--- config.mk ---
export PLATFORM = asap7
export DESIGN_NAME = ifu_ibuf
export DESIGN_NICKNAME = d
export VERILOG_FILES = /design/src/rtl/ifu_ibuf.sv
export SDC_FILE = /design/constraint.sdc
export NUM_CORES = 1
export LEC_CHECK = 0
export BUFFER_PORTS_ARGS = -buffer_cell BUFx2_ASAP7_75t_R
export CAP_MARGIN = 20
export CORE_ASPECT_RATIO = 0.6
export CORE_MARGIN = 0.75
export CORE_UTILIZATION = 28
export CORNER = TC
export DETAILED_ROUTE_END_ITERATION = 16
export PLACE_DENSITY = 0.53
export SYNTH_ARGS = -nofsm -noshare
export SYNTH_HDL_FRONTEND = slang
export SYNTH_SLANG_ARGS = --single-unit
--- constraint.sdc ---
# times in ps, capacitances in fF
create_clock -name clk -period 682 [get_ports clk]
set_clock_uncertainty 20 [all_clocks]
set_input_delay 204.6 -clock clk [delete_from_list [all_inputs] [get_ports clk]]
set_output_delay 204.6 -clock clk [all_outputs]
set_load 0.5 [all_outputs]
--- src/rtl/ifu_ibuf.sv ---
// Instruction buffer between fetch response and EXE: small FIFO of {pc, instr, fault}
// with flush-to-empty and a halt-on-misaligned-fetch intake lock.
module ifu_ibuf #(
   parameter int DEPTH = 4,
   parameter int AW    = 2
) (
   input  logic          clk,
   input  logic          rst,
   input  logic          exe_flush,
   input  logic          int_flush,
   input  logic          in_valid,
   input  logic [31:0]   in_pc,
   input  logic [31:0]   in_instr,
   input  logic          in_misalign,
   output logic          in_rdy,
   output logic          out_valid,
   output logic [31:0]   out_pc,
   output logic [31:0]   out_instr,
   output logic          out_fault,
   input  logic          out_ready,
   output logic [AW:0]   count
);

   typedef enum logic {RUN, HALT} state_t;

   localparam logic [AW:0] FULL = (AW+1)'(DEPTH);
   localparam logic [31:0] NOP  = 32'h0000_0013;

   logic [31:0]      pc_mem    [DEPTH];
   logic [31:0]      instr_mem [DEPTH];
   logic [DEPTH-1:0] fault_mem;

   state_t        state, state_nx;
   logic [AW-1:0] wp, rp;
   logic          flush, push, pop;

   // NOTE: every signal driven here gets a default first so no latch is inferred.
   always_comb begin
      flush     = exe_flush | int_flush;
      in_rdy    = (count != FULL) && (state == RUN) && !flush;
      out_valid = (count != '0) && !flush;
      push      = in_valid & in_rdy;
      pop       = out_valid & out_ready;
      state_nx  = state;
      if (flush)
         state_nx = RUN;
      else if (push && in_misalign)
         state_nx = HALT;
   end

   // NOTE: state registers use non-blocking assignments so every flop samples pre-edge values.
   always_ff @(posedge clk or negedge rst) begin
      if (!rst) begin
         state <= RUN;
         wp    <= '0;
         rp    <= '0;
         count <= '0;
      end else begin
         state <= state_nx;
         if (flush) begin
            wp    <= '0;
            rp    <= '0;
            count <= '0;
         end else begin
            if (push) wp <= wp + 1'b1;
            if (pop)  rp <= rp + 1'b1;
            if (push && !pop)
               count <= count + 1'b1;
            else if (pop && !push)
               count <= count - 1'b1;
         end
      end
   end

   // Fault bits are reset so out_fault reads 0 out of reset.
   always_ff @(posedge clk or negedge rst) begin
      if (!rst)
         fault_mem <= '0;
      else if (push)
         fault_mem[wp] <= in_misalign;
   end

   // NOTE: the data array has no reset; out_valid qualifies it, so reset flops would be wasted.
   always_ff @(posedge clk) begin
      if (push) begin
         pc_mem[wp]    <= in_pc;
         instr_mem[wp] <= in_misalign ? NOP : in_instr;
      end
   end

   assign out_pc    = pc_mem[rp];
   assign out_instr = instr_mem[rp];
   assign out_fault = fault_mem[rp];

endmodule

==> metrics.log, run 1 <==
[metrics] P_sw: between 200 and 300 µW
[metrics] Synth Register Bits: 268
[metrics] detailed router's first-iteration violation count: around 230
[metrics] proportion of layout cells with a drive suffix above 1: roughly 34%
[metrics] Layout area overhead: 9.69%
[metrics] kind of start point of the critical path: flop
[metrics] count of boundary I/O pins: 141
[metrics] Synth warnings: 1
[metrics] Max Transition Viols Final: 0
[metrics] starting utilization of the core area: between 20% and 30%
[metrics] relative slew slack: 15.2%
[metrics] compound-cell area share of the yosys netlist: around 25%
[metrics] average instance area after synthesis: between 0.1 and 0.15 µm²
[metrics] Clock power frac: a little over a third
[metrics] placed wire-length estimate after detailed placement: ~2.4 mm
[metrics] vias in the first global route: ~11000
[metrics] RSZ-0062 raised after global routing: false
[metrics] kind of path behind the tightest hold check: flop to flop
[metrics] number of violations of the max-capacitance limit: 0
[metrics] DR DRC count: 0
[metrics] global-route track usage on M3: between 10% and 20%
[metrics] number of nets with antenna violations after detailed routing: 0
[metrics] Setup violations, final: 0
[metrics] Simple-Gate Fraction of Synth Area: about 22%
[metrics] adder-cell share of the synthesized area: 0%
[metrics] area of the core: about 640 µm²
[metrics] M4 demand-to-capacity share in global routing: 1.48%
[metrics] Root Buffer: BUFx8
[metrics] most common cell in the synthesized netlist: AO21x1
[metrics] internal power consumption: between 800 and 900 µW
[metrics] Critical Path End Type: primary output
[metrics] share of power burned in registers: between 50% and 60%
[metrics] Post-synth top flop: DFFHQNx1
[metrics] final weighted congestion in routability-driven placement: 0.545
[metrics] final critical path time including I/O delays and setup: approximately 640 ps
[metrics] maximum VDD drop: around 0.0024 V
[metrics] logic gate share of total power: 14.4%
[metrics] class of the most critical setup path: flop to primary output
[metrics] Die Span Y: between 20 and 25 µm
[metrics] Post-Syn Area: roughly 180 µm²
[metrics] detail-routed net length per standard cell: approximately 2.2 µm
[metrics] Synth area leader: DFFHQNx1
[metrics] path depth of the worst reg2reg path: 6
[metrics] Synth Instances: approximately 1400
[metrics] Setup WS post-layout: 44.1 ps
[metrics] Filler Cells Inserted: roughly 3000
[metrics] GRT Resource Usage Total: about 6.4%
[metrics] M2 Usage GRT: around 17%
[metrics] cell depth of the worst min-delay path: 1
[metrics] clock latency of the later-clocked register in the worst-skew pair: about 87 ps
[metrics] part of the Yosys area used for sequential elements: ~44%
[metrics] setup slack at placement: about 140 ps
[metrics] most crowded layer after global routing: M2
[metrics] final hold violation count: 0
[metrics] fraction of synthesized cell area in xor and xnor cells: less than 1%
[metrics] CTS buffer count: 16
[metrics] Worst-path clk slew: between 15 and 20 ps
[metrics] TritonCTS clock tree: done
[metrics] clock sink total: roughly 270
[metrics] via density per instance: between 7 and 8
[metrics] total wirelength of the detailed-routed design: between 3 and 4 mm
[metrics] Setup TNS Final: 0 ps
[metrics] endpoint arrival time on the critical path: approximately 410 ps
[metrics] WP data required: ~460 ps
[metrics] result of the run: finished, final reports clean
[metrics] utilization of the core after routing: 31.0%
[metrics] total iterations of the first detailed-routing run: 5
[metrics] horizontal die dimension: about 34 µm
[metrics] global-route wire length before repair: approximately 5.9 mm
[metrics] Async S/R FF share, synth: under 10%
[metrics] antenna diode count: 0
[metrics] pin count of the biggest net entering global routing: 67
[metrics] Die Footprint: 722 µm²
[metrics] count of input and output buffers: 140
[metrics] Site Rows: a little over 70
[metrics] Post-CTS Setup Repair Bufs: 0
[metrics] worst hold slack after final layout: approximately 44 ps
[metrics] count of hold-fix buffers inserted at cts: 0
[metrics] Net Sw Frac: 23.6%
[metrics] Slew @ Worst Pin: 271 ps
[metrics] post-cts gate resize count: 0
[metrics] Overall Power: roughly 1.1 mW
[metrics] count of different cell masters after synthesis: 29
[metrics] via count: ~12000
[metrics] H-tree level count: 1
[metrics] synth cell count leaders: AO21x1, DFFHQNx1, AND2x2, INVx1, NOR2x1
[metrics] ranking of synthesized cells by area: DFFHQNx1, AO21x1, AND2x2, NOR2x1, NAND2x1
[metrics] leakage power total: approximately 200 nW
[metrics] ratio of total power to cell area: approximately 5500 mW/mm²
[metrics] maximum fanout count along the critical path: 66
[metrics] share of Yosys cell area claimed by the top area cell type: around two fifths
[metrics] global-route congestion overflow total: 0
[metrics] maximum frequency from static timing analysis: about 1600 MHz
[metrics] Max clock buf depth: 3
[metrics] largest family of logic cells by synthesized area: compound AO/OA/AOI/OAI gates
[metrics] crit share post-route: a little over 90%
[metrics] net count reported at finish: between 1500 and 2000
==> flip-flops by register name (all words and copies together), names as in the netlist <==
register and flops:
count 3, fault_mem 4, instr_mem 128, pc_mem 128, rp 2, state 1, wp 2
==> cell usage in the layout, fill, tap and decap left out, drive strengths merged <==
master	count
OR4	1
AND2	155
DFFASRHQN	12
NAND2	133
AO21	327
INV	142
AO211	1
XNOR2	2
TIEHI	12
NOR2	134
OA211	67
OR3	8
OR2	10
DFFHQN	256
AND3	10
AND4	1
OA21	72
AOI211	1
CKINVDC	1
AO32	1
BUF	193
OAI22	1
AOI21	1
==> stage by stage <==
step                area (µm²)  std cells
finish                     197       1722
global route               197       1722
CTS                        197       1722
detailed placement         190       1695
global placement           190       1695
floorplan                  180       1450
==> layer usage <==
layer,wire length [µm],share of wire (%)
M2,1870,48
M6,0,0
M4,235,6.1
M7,0,0
M5,124,3.2
M3,1640,42
==> kinds of logic after synthesis <==
family | Yosys count
and+or+nand+nor | 452
xor gates and xnor gates | 2
DFF | 268
other | 1
AOI/OAI and AO/OA | 471
buffers and inverters | 245
==> cell type report <==
type | count | area, µm² | share of cell area [%]
multi-input combinational | 925 | 85.0 | 43.1
sequential | 268 | 79.2 | 40.2
timing repair buffer | 170 | 13.6 | 6.90
clock buffer | 23 | 6.85 | 3.48
inverter | 139 | 6.11 | 3.10
tap | 181 | 5.28 | 2.68
tie | 12 | 0.525 | 0.266
clock inverter | 4 | 0.510 | 0.259
==> final timing paths <==
kind	end	start	slack, ps
min in group asynchronous	state	rst	98
max in group asynchronous	fault_mem[0]	rst	520
setup reg to reg	pc_mem[2][28]	count[0]	255
hold reg to reg	state	state	44
hold / removal	state	state	44
setup / recovery	out_instr[2]	rp[1]	44
==> power by group through the flow <==
stage | Combinational [mW] | Clock, mW | Sequential, mW
finish | 0.157 | 0.389 | 0.547
floorplan | 0.115 | 0 | 0.561
global route | 0.167 | 0.409 | 0.548
CTS | 0.159 | 0.397 | 0.548
detailed placement | 0.158 | 0 | 0.563
global placement | 0.157 | 0 | 0.563
==> critical path, stage by stage (launching register included) <==
cell and delay, ps:
DFFASRHQNx1 66, INVx2 82, OA211x2 96, AO21x1 26, BUFx2 20
Note: power is estimated with default switching activity, not from simulation.
==> inputs of run 2 (changes only) <==
- CORE_UTILIZATION: 28 -> 55
- PLACE_DENSITY: 0.53 -> 0.84
==> metrics.log, run 2 (same netlist as run 1, synthesis figures left out) <==
[metrics] length of routed M4 wiring: 323 µm (+37%)
[metrics] global-route congestion overflow total: 0 (unchanged)
[metrics] total iterations of the first detailed-routing run: 4 (-1)
[metrics] Overall Power: 1.04 mW (-5.3%)
[metrics] CTS buffer count: 15 (-1)
[metrics] global-route track usage on M3: 19.1% (+7.8 points)
[metrics] M4 demand-to-capacity share in global routing: 2.89% (+1.4 points)
[metrics] most crowded layer after global routing: M2
[metrics] clock sink total: 268 (unchanged)
[metrics] TritonCTS clock tree: done
[metrics] net count reported at finish: 1597 (-0.37%)
[metrics] Root Buffer: BUFx8
[metrics] Max Transition Viols Final: 0 (unchanged)
[metrics] final weighted congestion in routability-driven placement: 0.542 (-0.59%)
[metrics] maximum VDD drop: 0.00213 V (-11%)
[metrics] result of the run: finished, final reports clean
[metrics] count of hold-fix buffers inserted at cts: 0 (unchanged)
[metrics] area of the core: 320 µm² (-50%)
[metrics] class of the most critical setup path: flop to primary output
[metrics] Post-CTS Setup Repair Bufs: 0 (unchanged)
[metrics] pin count of the biggest net entering global routing: 67 (unchanged)
[metrics] placed wire-length estimate after detailed placement: 2.08 mm (-14%)
[metrics] antenna diode count: 0 (unchanged)
[metrics] kind of start point of the critical path: flop
[metrics] total wirelength of the detailed-routed design: 3.34 mm (-14%)
[metrics] detail-routed net length per standard cell: 2.04 µm (-9.2%)
[metrics] length of routed wiring on M2: 1.43 mm (-23%)
[metrics] count of boundary I/O pins: 141 (unchanged)
[metrics] Die Footprint: 385 µm² (-47%)
[metrics] top flop regs: instr_mem x128, pc_mem x128, fault_mem x4
[metrics] via count: 12061 (-0.20%)
[metrics] RSZ-0062 raised after global routing: false
[metrics] path depth of the worst reg2reg path: 6 (unchanged)
[metrics] cell depth of the worst min-delay path: 1 (unchanged)
[metrics] via density per instance: 7.38 (+5.1%)
[metrics] number of nets with antenna violations after detailed routing: 0 (unchanged)
[metrics] crit share post-route: 89.3% (-4.2 points)
[metrics] flip-flop and latch area: 79.2 µm² (unchanged)
[metrics] M2 Usage GRT: 27.1% (+10 points)
[metrics] Layout area overhead: 7.19%
[metrics] Max clock buf depth: 3 (unchanged)
[metrics] horizontal die dimension: 24.8 µm (-27%)
[metrics] final critical path time including I/O delays and setup: 609 ps (-28.5 ps)
[metrics] GRT Resource Usage Total: 10.4% (+4.0 points)
[metrics] leakage power total: 195 nW (-2.4%)
[metrics] WP data required: 457 ps (about the same)
[metrics] final hold violation count: 0 (unchanged)
[metrics] ratio of total power to cell area: 5380 mW/mm² (-3.1%)
[metrics] maximum fanout count along the critical path: 34 (-48%)
[metrics] post-cts gate resize count: 0 (unchanged)
[metrics] starting utilization of the core area: 56.0% (+28 points)
[metrics] kind of path behind the tightest hold check: flop to flop
[metrics] global-route wire length before repair: 5.37 mm (-9.5%)
[metrics] Filler Cells Inserted: 1627 (-45%)
[metrics] Site Rows: 51 (-29%)
[metrics] total M3 wirelength after detailed routing: 1.49 mm (-9.0%)
[metrics] endpoint arrival time on the critical path: 385 ps (-29 ps)
[metrics] detailed router's first-iteration violation count: 288 (+24%)
[metrics] Critical Path End Type: primary output
[metrics] Setup violations, final: 0 (unchanged)
[metrics] Slew @ Worst Pin: 237 ps (-34.1 ps)
[metrics] H-tree level count: 1 (unchanged)
[metrics] clock latency of the later-clocked register in the worst-skew pair: 84 ps (-2 ps)
[metrics] Setup TNS Final: 0 ps (unchanged)
[metrics] count of input and output buffers: 140 (unchanged)
[metrics] most frequent cells in the layout: AO21x1, DFFHQNx1, AND2x2
[metrics] Worst-path clk slew: 20 ps (+3 ps)
[metrics] proportion of layout cells with a drive suffix above 1: 33.9% (-0.28 points)
[metrics] DR DRC count: 0 (unchanged)
[metrics] footprint of the multi-input gates: 85.0 µm² (unchanged)
[metrics] maximum frequency from static timing analysis: 1640 MHz (+4.7%)
[metrics] Die Span Y: 15.5 µm (-27%)
[metrics] relative slew slack: 25.8% (+11 points)
[metrics] number of violations of the max-capacitance limit: 0 (unchanged)
[metrics] most common cell after layout, fill and taps aside: AO21x1
[metrics] vias in the first global route: 10987 (-1.1%)
run 2: cell types whose count changed in the layout (fill, tap and decap cells not counted), sizes merged:
cell  previous run  this run
BUF            193       187
INV            142       140
run 2: final timing paths:
check,to,slack [ps],from
worst min register to register,state,43,state
max in group asynchronous,fault_mem[2],517,rst
worst min-delay path,state,43,state
min in group asynchronous,state,98,rst
worst max-delay path,out_instr[2],73,rp[0]
worst max register to register,pc_mem[1][0],250,count[0]
run 2: area by class of cell:
type                    count  area share, %
multi-input cells         925           44.1
flip-flops and latches    268           41.1
repair buffers            165           6.65
inverters                 139           3.17
clock buffers              22           2.81
well taps                 102           1.54
clock inverters             2          0.288
tie cells                  12          0.273
run 2: critical path, cell delays in order (launching register included):
cell	delay, ps
DFFASRHQNx1	118
BUFx3	74
NAND2x1	16
OA211x2	37
AO21x1	27
BUFx2	22
run 2: per-layer routing:
metal  up-vias  share of wire, %
M7           -                 0
M3         646                45
M5           0               2.7
M4         111               9.7
M1        4803                 -
M6           0                 0
M2        6501                43
run 2: power by group:
part           internal (mW)  switching (mW)  total, mW
Combinational         0.0938          0.0637      0.158
Clock                  0.168           0.163      0.331
Sequential             0.523          0.0234      0.547
run 2: per-stage QoR:
| stage | setup slack [ps] | instance area, µm² | std cells | hold WS [ps] | util (%) |
|---|---|---|---|---|---|
| CTS | 70.7 | 193 | 1635 | 43.7 | 60.1 |
| finish | 72.7 | 193 | 1635 | 42.9 | 60.1 |
| global route | 56.2 | 193 | 1635 | 44.8 | 60.1 |
| floorplan | 190 | 180 | 1450 | 40.8 | - |
| detailed placement | 135 | 187 | 1611 | 44.2 | 58.2 |
| global placement | 138 | 187 | 1611 | 43.7 | 58.2 |
